`src/rtl/membus_arbiter.sv`:
```
// rtl/membus_arbiter.sv - N-master to 1-slave Membus arbiter with in-order response routing
module membus_arbiter #(
    parameter int NUM_MASTERS     = 2,
    parameter int ADDR_WIDTH      = 64,
    parameter int DATA_WIDTH      = 64,
    parameter int MAX_OUTSTANDING = 4,
    parameter int RR_MODE         = 0
) (
    input  logic                                   clk,
    input  logic                                   rst,
    input  logic [NUM_MASTERS-1:0]                 m_valid,
    output logic [NUM_MASTERS-1:0]                 m_ready,
    input  logic [NUM_MASTERS*ADDR_WIDTH-1:0]      m_addr,
    input  logic [NUM_MASTERS-1:0]                 m_wen,
    input  logic [NUM_MASTERS*DATA_WIDTH-1:0]      m_wdata,
    input  logic [NUM_MASTERS*DATA_WIDTH/8-1:0]    m_wmask,
    output logic [NUM_MASTERS-1:0]                 m_rvalid,
    output logic [DATA_WIDTH-1:0]                  m_rdata,
    output logic                                   s_valid,
    input  logic                                   s_ready,
    output logic [ADDR_WIDTH-1:0]                  s_addr,
    output logic                                   s_wen,
    output logic [DATA_WIDTH-1:0]                  s_wdata,
    output logic [DATA_WIDTH/8-1:0]                s_wmask,
    input  logic                                   s_rvalid,
    input  logic [DATA_WIDTH-1:0]                  s_rdata,
    output logic [$clog2(MAX_OUTSTANDING+1)-1:0]   outstanding,
    output logic                                   err_orphan
);
    localparam int MASK_W = DATA_WIDTH / 8;
    localparam int IDX_W  = (NUM_MASTERS > 1) ? $clog2(NUM_MASTERS) : 1;
    localparam int PTR_W  = (MAX_OUTSTANDING > 1) ? $clog2(MAX_OUTSTANDING) : 1;
    localparam int CNT_W  = $clog2(MAX_OUTSTANDING + 1);
    localparam logic [CNT_W-1:0] CNT_MAX  = CNT_W'(MAX_OUTSTANDING);
    localparam logic [PTR_W-1:0] PTR_LAST = PTR_W'(MAX_OUTSTANDING - 1);
    localparam logic [IDX_W-1:0] IDX_LAST = IDX_W'(NUM_MASTERS - 1);

    logic [IDX_W-1:0] id_mem [MAX_OUTSTANDING];
    logic [PTR_W-1:0] wr_ptr;
    logic [PTR_W-1:0] rd_ptr;
    logic [CNT_W-1:0] count;
    logic [IDX_W-1:0] rr_ptr;
    logic             err_q;

    logic [IDX_W-1:0] win;
    logic             found;
    int               idx;
    logic             any_valid;
    logic             can_issue;
    logic             accept;
    logic             pop;
    logic             orphan;
    logic [IDX_W-1:0] head;

    assign any_valid = |m_valid;
    // A response popping this cycle frees a slot for a same-cycle issue.
    assign can_issue = (count < CNT_MAX) || (s_rvalid && (count != '0));
    assign s_valid   = rst && any_valid && can_issue;
    assign accept    = s_valid && s_ready;
    assign pop       = rst && s_rvalid && (count != '0);
    assign orphan    = s_rvalid && (count == '0);
    assign head      = id_mem[rd_ptr];

    // Fixed priority is the round-robin scan with the start pinned to 0.
    always_comb begin
        win   = '0;
        found = 1'b0;
        idx   = 0;
        for (int k = 0; k < NUM_MASTERS; k++) begin
            idx = k + ((RR_MODE != 0) ? int'(rr_ptr) : 0);
            if (idx >= NUM_MASTERS) idx = idx - NUM_MASTERS;
            if (!found && m_valid[idx]) begin
                win   = IDX_W'(idx);
                found = 1'b1;
            end
        end
    end

    always_comb begin
        s_addr  = '0;
        s_wen   = 1'b0;
        s_wdata = '0;
        s_wmask = '0;
        if (s_valid) begin
            s_addr  = m_addr[int'(win)*ADDR_WIDTH +: ADDR_WIDTH];
            s_wen   = m_wen[win];
            s_wdata = m_wdata[int'(win)*DATA_WIDTH +: DATA_WIDTH];
            s_wmask = m_wmask[int'(win)*MASK_W +: MASK_W];
        end
    end

    always_comb begin
        m_ready = '0;
        if (accept) m_ready[win] = 1'b1;
    end

    always_comb begin
        m_rvalid = '0;
        if (pop) m_rvalid[head] = 1'b1;
    end

    assign m_rdata     = s_rdata;
    assign outstanding = count;
    assign err_orphan  = err_q;

    always_ff @(posedge clk) begin
        if (accept) id_mem[wr_ptr] <= win;
    end

    always_ff @(posedge clk or negedge rst) begin
        if (!rst) begin
            wr_ptr <= '0;
            rd_ptr <= '0;
            count  <= '0;
            rr_ptr <= '0;
            err_q  <= 1'b0;
        end else begin
            if (accept) begin
                wr_ptr <= (wr_ptr == PTR_LAST) ? '0 : wr_ptr + PTR_W'(1);
                if (RR_MODE != 0) rr_ptr <= (win == IDX_LAST) ? '0 : win + IDX_W'(1);
            end
            if (pop) rd_ptr <= (rd_ptr == PTR_LAST) ? '0 : rd_ptr + PTR_W'(1);
            case ({accept, pop})
                2'b10:   count <= count + CNT_W'(1);
                2'b01:   count <= count - CNT_W'(1);
                default: count <= count;
            endcase
            if (orphan) err_q <= 1'b1;
        end
    end
endmodule

```
`config.mk`:
```
export PLATFORM = ihp-sg13g2
export DESIGN_NAME = membus_arbiter
export DESIGN_NICKNAME = d
export VERILOG_FILES = /design/src/rtl/membus_arbiter.sv
export SDC_FILE = /design/constraint.sdc
export NUM_CORES = 1
export LEC_CHECK = 0
export BUFFER_PORTS_ARGS = -buffer_cell sg13g2_buf_2
export CORE_AREA = 22 22 169 172
export CTS_CLUSTER_SIZE = 5
export DETAILED_ROUTE_END_ITERATION = 8
export DIE_AREA = 0 0 191 194
export GPL_ROUTABILITY_DRIVEN = 0
export PLACE_DENSITY = 0.67
export SYNTH_ARGS = -nofsm -noshare
export SYNTH_HDL_FRONTEND = slang
export SYNTH_SLANG_ARGS = --single-unit
```
`constraint.sdc`:
```
create_clock -name clk -period 1.8 [get_ports clk]
set_input_delay 0.18 -clock clk [delete_from_list [all_inputs] [get_ports clk]]
set_output_delay 0.18 -clock clk [all_outputs]
set_load 0.1 [all_outputs]
```
==> flow_summary.ini, run 1 <==
[run_status]
status = finished clean

[worst_setup_path]
path_max_fanout = 8
crit_required_ps = 1620
worst_ep_arrival_time_ps = 1330
cp_cell_sequence = nand2b_1 -> nand3_1 -> buf_2 -> buf_1 -> buf_1 -> a21oi_1 -> buf_16
critical_path.max_stage_delay_ps = 220
worstSetupPathType = reg2out
critical_path.startpoint_type = register
crit_path_end_kind = primary output
cp_common_cell = sg13g2_buf_1
crit_buf_inv = 4
crit_family = buffers and inverters
crit_slowest_cell = sg13g2_dfrbpq_1

[flow_run]
count_of_maximum_capacitance_violations = 0

[routing]
wire_length_reported_by_the_detailed_router_um = 31500
dr_total_vias = 5097
wl_metal4_um = 662
first_pass_iters = 5
post_drt_wl_per_cell_um = 31.91
drc = 0
detail-route-antenna-nets = 0
drt_iter0_drcs = 223
via_per_inst = 5.164
drt-metal2-wl_um = 15990
route.metal3.wl_um = 14840

[cts]
cts-root-buf = sg13g2_buf_8
cts_tree = built
insertion_delay_ps = 120
cts-buffers-inserted = 3
ctsHoldBuffers = 0
maximum_buffer_depth_of_the_clock_tree = 2
cts_setup_buffers = 0
clock_slew_at_the_register_clock_pins_of_the_worst_setup_and_hold_paths_ps = 30
numClockSinks = 12
post_cts.resized_instances = 0
clock_tree.htree_level_count = 1

[global_routing]
grt_start_max_net_pins = 9
first_global_vias = 5361
grt_antenna_before_repair = 0
grt.overflow.total = 0
grt_util_all_layers = 0.1069
grt_first_pass_wirelength_um = 42930

[synth]
synthSimpleGateAreaFrac = 0.4219
synth_largest_area_cell = sg13g2_nand2_1
synth.most_common_cell = sg13g2_nand2_1
post_synth_instance_area_mm2 = 0.005329
register_bit_total_from_synthesis = 12
synth.mux.area_fraction = 0.02417
synth_comb_area_leader = simple AND/OR/NAND/NOR gates
portion_of_the_post_synthesis_area_used_by_sequential_elements = 0.1103
ys_warns = 1
synthXorXnorAreaFrac = 0.01362
post_synth_num_cell_types = 29
share_of_the_synthesized_area_in_the_top_cell_type = 0.3759
yosys-top-cells-area = sg13g2_nand2_1 (38%), sg13g2_a21oi_1 (23%), sg13g2_dfrbpq_1 (11%), sg13g2_buf_1 (9.7%), sg13g2_buf_2 (6.3%)
synth_area_per_cell_um2 = 9.094
synthTopCellsByCount = sg13g2_nand2_1 (276), sg13g2_a21oi_1 (138), sg13g2_buf_1 (71), sg13g2_buf_2 (37), sg13g2_dfrbpq_1 (12)
synth_compound_gate_area_share = 0.2458
synth-main-ff-cell = sg13g2_dfrbpq_1
synthesis.instances = 586

[sta]
rsz0062_at_grt = false
tightestPinTransition_ps = 238.8
final-hold-violation-count = 0
timing.slew.headroom = 0.9048
setup_viol_count_final = 0
post_route_clock_period_utilization = 0.8384
report.final.slew_viol_count = 0
number_of_max_fanout_violations_in_the_final_report = 0
max_freq_mhz = 662.6
timing.final.crit_period_ps = 1509
fin_tns_setup_ps = 0
worst_clock_skew_ps = 0.5192

[floorplanning]
initial_core_util = 0.2461
rows = 39
floorplan_die_width_um = 191
io-pin-count = 554
design.core.area_mm2 = 0.02165
die_y_um = 194
taps = 0
die-area_mm2 = 0.03705

[finish]
stdcell_count = 987
num-fill-cells = 1178
antenna_cells_inserted = 0
finalNetCount = 1333
finished_core_util = 0.5861
area_growth_pct = 138.1
layout-drive-gt1-share = 0.4529

[placed_design]
buffer_ports.inserted = 425
place.detailed.hpwl_um = 28990
placed_cells_incl_taps = 984

[power_and_ir_drop]
post-layout-total-power_mw = 3.024
total_leakage_power_nw = 742.9
power.ir.vdd_worst_v = 0.003911
p_per_area_mw_per_mm2 = 238.3

[min_path]
hp-class = in2reg
-- logic make-up (layout without fill, tap and decap cells) --
family,count (synthesis),in the layout
and+or+nand+nor,301,301
AOI/OAI and AO/OA,143,143
buffers and inverters,118,516
DFF,12,12
muxes,6,6
xor gates and xnor gates,5,5
other,1,4
-- sequential cells by signal (all words and copies together), names as in the netlist --
name	cells
rd_ptr	2
wr_ptr	2
id_mem	4
outstanding	3
err_orphan	1
-- per-layer routing --
layer / GRT usage / up-vias / share of wire
Metal1: - / 2629 / -
Metal5: 0 / - / 0
Metal3: 0.1825 / 118 / 0.47
Metal4: 0.004944 / 0 / 0.021
Metal2: 0.2486 / 2350 / 0.51
-- worst paths after layout --
| path | start | endpoint | slack (ps) | cells after the start |
|---|---|---|---|---|
| worst max-delay path | outstanding[2] | s_addr[34] | 290 | 7 |
| worst min-delay path | s_rvalid | err_orphan | 270 | 2 |
| worst max register to register | outstanding[2] | id_mem[2] | 650 | 5 |
| worst min register to register | rd_ptr[1] | rd_ptr[1] | 290 | 1 |
| max in group asynchronous | rst | outstanding[2] | 1260 | 2 |
| min in group asynchronous | rst | err_orphan | 520 | 2 |
-- layout make-up --
type | count | area [um^2] | share of cell area
multi-input combinational | 455 | 3767 | 0.2968
inverter | 4 | 27.22 | 0.002145
clock buffer | 3 | 70.76 | 0.005576
sequential | 12 | 587.9 | 0.04633
tie | 4 | 29.03 | 0.002288
timing repair buffer | 509 | 8208 | 0.6468
-- power breakdown --
| part | switching [mW] | internal, mW | total (mW) |
|---|---|---|---|
| Sequential | 0.0749 | 0.509 | 0.584 |
| Combinational | 1.30 | 0.954 | 2.26 |
| Clock | 0.0597 | 0.123 | 0.183 |
-- layout by cell type (no fill, tap or decap), drive strengths merged --
cell type,synthesis,layout
mux2,5,5
buf,114,512
or2,1,1
a21o,2,2
dfrbpq,12,12
a21oi,138,138
tiehi,1,4
and2,2,2
nand2,277,277
nand2b,3,3
xor2,2,2
mux4,1,1
a221oi,1,1
xnor2,3,3
o21ai,2,2
nor2,6,6
and3,1,1
inv,4,4
nand4,3,3
nor2b,1,1
nor3,5,5
nand3,2,2
-- metrics by stage --
stage,area (um^2),hold WS [ps],setup slack (ps)
after global routing,12690,265.3,142.1
after CTS,12690,257.1,270.1
after floorplan,5358,267.8,67.36
after global placement,12620,279.6,381.3
final,12690,265.3,290.9
after detailed placement,12620,282.9,349.8
Power figures use the tool's default switching activity.
==> run 2: changes to the inputs <==
ABC_AREA = 1   (was unset)
CORE_AREA = 22 22 170 173   (was 22 22 169 172)
DIE_AREA = 0 0 192 195   (was 0 0 191 194)
PLACE_DENSITY = 0.7   (was 0.67)
clock period = 1.2 ns   (was 1.8 ns; I/O delays follow)
==> flow_summary.ini, run 2 <==
[run_status]
status = finished clean

[finish]
number_of_flip_flops_under_the_largest_register_name = 4
finished_core_util = 0.7250
finalNetCount = 1371
antenna_cells_inserted = 0
area_growth_pct = 186.4
finish.instance_area_mm2 = 0.01580
layout-drive-gt1-share = 0.6345
stdcell_count = 1026
regMostFlops = id_mem
most_common_library_cell_in_the_layout_ignoring_fill_and_taps = sg13g2_buf_2
layout_common_cells = sg13g2_buf_2 (312), sg13g2_nand2_1 (294), sg13g2_buf_16 (151)

[power_and_ir_drop]
power.ir.vdd_worst_v = 0.004927
total_leakage_power_nw = 675.7
post-layout-total-power_mw = 6.569
p_per_area_mw_per_mm2 = 415.7

[worst_setup_path]
worst_ep_arrival_time_ps = 1050
crit_buf_inv = 6
crit_slowest_cell = sg13g2_nand2_1
path_max_fanout = 8
crit_required_ps = 1080
crit_path_end_kind = primary output
worstSetupStartpoint = m_valid[1]
worstSetupPathType = in2out
critical_path.max_stage_delay_ps = 150
timing.rr.start = outstanding[2]
cp_cell_sequence = buf_2 -> nor2b_2 -> buf_8 -> inv_4 -> buf_8 -> buf_2 -> nand2_1 -> a21oi_2 -> buf_16
worst-r2r-setup-slack_ps = 150
crit_family = buffers and inverters
critical_path.startpoint_type = input pin

[global_routing]
first_global_vias = 5689
grt_util_all_layers = 0.1248
grt.overflow.total = 0
grt_first_pass_wirelength_um = 49900
grt_start_max_net_pins = 9
grt_antenna_before_repair = 0

[floorplanning]
design.core.area_mm2 = 0.02179
taps = 0
initial_core_util = 0.2532
die_y_um = 195
io-pin-count = 554
rows = 39
floorplan_die_width_um = 192
die-area_mm2 = 0.03744

[synth]
ys_warns = 1
synth_area_per_cell_um2 = 9.060
portion_of_the_post_synthesis_area_used_by_sequential_elements = 0.1065
register_bit_total_from_synthesis = 12
synthTopCellsByCount = sg13g2_nand2_1 (294), sg13g2_a21oi_1 (140), sg13g2_buf_1 (69), sg13g2_buf_2 (32)
yosys-top-cells-area = sg13g2_nand2_1 (39%), sg13g2_a21oi_1 (23%), sg13g2_dfrbpq_1 (11%), sg13g2_buf_1 (9.1%), sg13g2_buf_2 (5.3%)
synth_largest_area_cell = sg13g2_nand2_1
synthesis.instances = 609
synth-main-ff-cell = sg13g2_dfrbpq_1
synth.most_common_cell = sg13g2_nand2_1
share_of_the_synthesized_area_in_the_top_cell_type = 0.3867
post_synth_num_cell_types = 21
post_synth_instance_area_mm2 = 0.005518

[placed_design]
placed_cells_incl_taps = 1008
post_dp_cell_area_mm2 = 0.01520
buffer_ports.inserted = 425
place.detailed.hpwl_um = 32680
place_ws_ps = -76.43

[sta]
fin_tns_setup_ps = 0
worst_clock_skew_ps = 1.406
final-hold-violation-count = 0
report.final.slew_viol_count = 0
rsz0062_at_grt = true
timing.final.crit_period_ps = 1169
setup_viol_count_final = 0
post_route_clock_period_utilization = 0.9744
timing.slew.headroom = 0.9040
max_freq_mhz = 855.2
worst_hold_slack_ps = 200.2
postLayoutSetupSlackWorst_ps = 30.74
tightestPinTransition_ps = 240.7
number_of_max_fanout_violations_in_the_final_report = 0

[routing]
via_per_inst = 5.470
drc = 0
drt_iter0_drcs = 399
detail-route-antenna-nets = 0
wire_length_reported_by_the_detailed_router_um = 37400
post_drt_wl_per_cell_um = 36.46
first_pass_iters = 5
dr_total_vias = 5612

[cts]
cts-buffers-inserted = 3
ctsHoldBuffers = 0
cts_tree = built
cts-root-buf = sg13g2_buf_8
insertion_delay_ps = 130
clock_tree.htree_level_count = 1
numClockSinks = 12
maximum_buffer_depth_of_the_clock_tree = 2
clock_slew_at_the_register_clock_pins_of_the_worst_setup_and_hold_paths_ps = 30

[min_path]
min_from = s_rvalid
hp-class = in2reg

[flow_run]
count_of_maximum_capacitance_violations = 0
[run 2: changes by cell type after synthesis, sizes merged, moves of 2 or more]
| cell | delta |
|---|---|
| a21o | -2 |
| mux2 | -5 |
| xor2 | -2 |
| nand3 | +7 |
| nor2b | +2 |
| inv | +7 |
| nor2 | +3 |
| o21ai | +2 |
| a21oi | +2 |
| nor3 | -4 |
| and2 | -2 |
| nand2 | +21 |
[run 2: path summary, 6_finish.rpt]
| kind | endpoint | cells past startpoint |
|---|---|---|
| worst min register to register | id_mem[2] | 2 |
| worst max-delay path | s_addr[41] | 9 |
| worst max register to register | id_mem[3] | 10 |
| worst min-delay path | err_orphan | 3 |
| min in group asynchronous | wr_ptr[1] | 2 |
| max in group asynchronous | err_orphan | 2 |
[run 2: cell type report]
class | count | area (um^2)
tie | 4 | 29.03
timing repair buffer | 523 | 10480
multi-input combinational | 472 | 4547
clock buffer | 4 | 78.02
sequential | 12 | 593.3
fill | 860 | 5993
inverter | 11 | 72.58
[run 2: cell families after synthesis]
family,count (synthesis),synth area share
other cells,1,0.001315
xor+xnor,3,0.007892
simple gates,325,0.4400
flops,12,0.1065
compound gates,144,0.2368
buf+inv,124,0.2075
[run 2: repair_timing]
item | CTS | global route
pin swaps | 0 | 2
endpoints found under the setup margin | 89 | 95
setup buffers | 2 | 12
resized for setup | 18 | 26
[run 2: per-layer routing]
layer,GRT usage,vias to the layer above,routed length (um)
Metal5,0,-,97
Metal4,0.009046,12,1711
Metal3,0.1990,273,16390
Metal2,0.3026,2612,19210
Metal1,-,2715,-
[run 2: power breakdown]
group	internal, mW	switching [mW]
sequential	0.794	0.119
clock	0.194	0.100
combinational	2.43	2.94
total	3.41	3.15
[run 2: worst register-to-register path: cells and delay by family, from the launching register on]
family | cells | stage delay [ps]
DFF | 1 | 190
and+or+nand+nor | 6 | 480
buffers and inverters | 4 | 260
==> run 3: changes to the inputs <==
CTS_BUF_LIST = sg13g2_buf_4 sg13g2_buf_8   (was unset)
REMOVE_ABC_BUFFERS = 1   (was unset)
==> flow_summary.ini, run 3 (synthesis results as in run 2) <==
[floorplanning]
initial_core_util = 0.2532
design.core.area_mm2 = 0.02179
io-pin-count = 554
taps = 0
floorplan_die_width_um = 192
die_y_um = 195
rows = 39
die-area_mm2 = 0.03744

[cts]
ctsHoldBuffers = 0
clock_slew_at_the_register_clock_pins_of_the_worst_setup_and_hold_paths_ps = 30
insertion_delay_ps = 130
numClockSinks = 12
cts_tree = built
clock_tree.htree_level_count = 1
cts-buffers-inserted = 3
cts-root-buf = sg13g2_buf_8
maximum_buffer_depth_of_the_clock_tree = 2

[finish]
layout-drive-gt1-share = 0.6357
finalNetCount = 1400
area_growth_pct = 200.9
regMostFlops = id_mem
layout_common_cells = sg13g2_buf_2 (317), sg13g2_nand2_1 (293), sg13g2_buf_16 (160)
antenna_cells_inserted = 0
number_of_flip_flops_under_the_largest_register_name = 4
most_common_library_cell_in_the_layout_ignoring_fill_and_taps = sg13g2_buf_2
num-fill-cells = 792
stdcell_count = 1054

[worst_setup_path]
r2r_cells = 12
crit_required_ps = 1080
path_max_fanout = 8
crit_path_end_kind = primary output
critical_path.max_stage_delay_ps = 190
crit_buf_inv = 7
timing.rr.start = outstanding[2]
cp_cell_sequence = inv_4 -> nor2_2 -> inv_2 -> nand2_2 -> buf_8 -> buf_16 -> buf_8 -> buf_4 -> a21oi_2 -> buf_16
crit_family = buffers and inverters
logic_depth_of_the_worst_path_buffers_included = 10
critical_path.startpoint_type = register
crit_slowest_cell = sg13g2_dfrbpq_2
worst_ep_arrival_time_ps = 1140
worstSetupPathType = reg2out
worstSetupStartpoint = outstanding[2]

[sta]
postLayoutSetupSlackWorst_ps = -55.60
worst_clock_skew_ps = 3.755
post_route_clock_period_utilization = 1.046
timing.slew.headroom = 0.9069
timing.final.crit_period_ps = 1256
worst_hold_slack_ps = 208.1
setup_viol_count_final = 61
report.final.slew_viol_count = 0
max_freq_mhz = 796.4
final-hold-violation-count = 0
rsz0062_at_grt = true
tightestPinTransition_ps = 233.5
fin_tns_setup_ps = -1234
number_of_max_fanout_violations_in_the_final_report = 0

[routing]
drt_iter0_drcs = 433
via_per_inst = 5.762
post_drt_wl_per_cell_um = 42.89
detail-route-antenna-nets = 0
dr_total_vias = 6073
wire_length_reported_by_the_detailed_router_um = 45210
first_pass_iters = 4
drc = 0

[global_routing]
metal2_usage_grt = 0.3294
first_global_vias = 6019
grt.overflow.total = 0
grt_util_all_layers = 0.1460
global_route.usage.metal3 = 0.2406
grt.metal4_usage = 0.003877
global_route.peak_usage_layer = Metal2
grt_first_pass_wirelength_um = 57330
grt_start_max_net_pins = 9
grt_antenna_before_repair = 0

[placed_design]
placed_cells_incl_taps = 1043
place_ws_ps = -115.2
buffer_ports.inserted = 425
place.detailed.hpwl_um = 37240

[min_path]
worst_hold_path.num_cells = 3
min_from = s_rvalid
hp-class = in2reg

[power_and_ir_drop]
power.ir.vdd_worst_v = 0.007164
p_per_area_mw_per_mm2 = 416.3
total_leakage_power_nw = 646.9

[run_status]
failed_checks = setup timing
status = finished with violations

[flow_run]
count_of_maximum_capacitance_violations = 0
==> run 3: timing repair <==
item / CTS / global route
setup endpoints to repair: 119 / 127
cloned: 0 / 0
setup buffers: 5 / 10
pin swaps: 0 / 3
gates resized for setup: 103 / 107
==> run 3: area by class of cell <==
cell class              count  area, um^2  area share
repair buffers            552       11340      0.6831
inverters                  11       72.58    0.004372
tie cells                   4       29.03    0.001749
flip-flops and latches     12       589.7     0.03552
multi-input cells         472        4498      0.2710
clock buffers               3       70.76    0.004263
==> run 3: per-layer routing <==
layer,wire length [um],up-vias
Metal3,20440,286
Metal2,21500,2982
Metal1,-,2775
Metal4,1881,30
Metal5,1382,-
==> run 3: through the flow <==
step                total power, mW  utilization  cell area (um^2)
global placement              5.866       0.6849             14930
finish                        6.910       0.7617             16600
CTS                           6.431       0.7176             15640
detailed placement            5.939       0.6852             14930
global route                  7.115       0.7617             16600
floorplan                     3.200            -              4465
==> run 3: worst min-delay path: cells and delay by family <==
kind          cells  cell delay, ps
buf+inv           1              80
simple gates      2             100
==> run 3: path summary, 6_finish.rpt <==
kind,slack (ps),to
max reg2reg,-30,outstanding[2]
max in group asynchronous,750,rd_ptr[1]
min,210,err_orphan
min reg2reg,290,id_mem[0]
max,-60,s_wdata[61]
min in group asynchronous,420,outstanding[2]
==> run 3: where the power goes <==
part	switching, mW	internal, mW
Clock	0.103	0.184
Sequential	0.119	0.788
Combinational	3.03	2.69
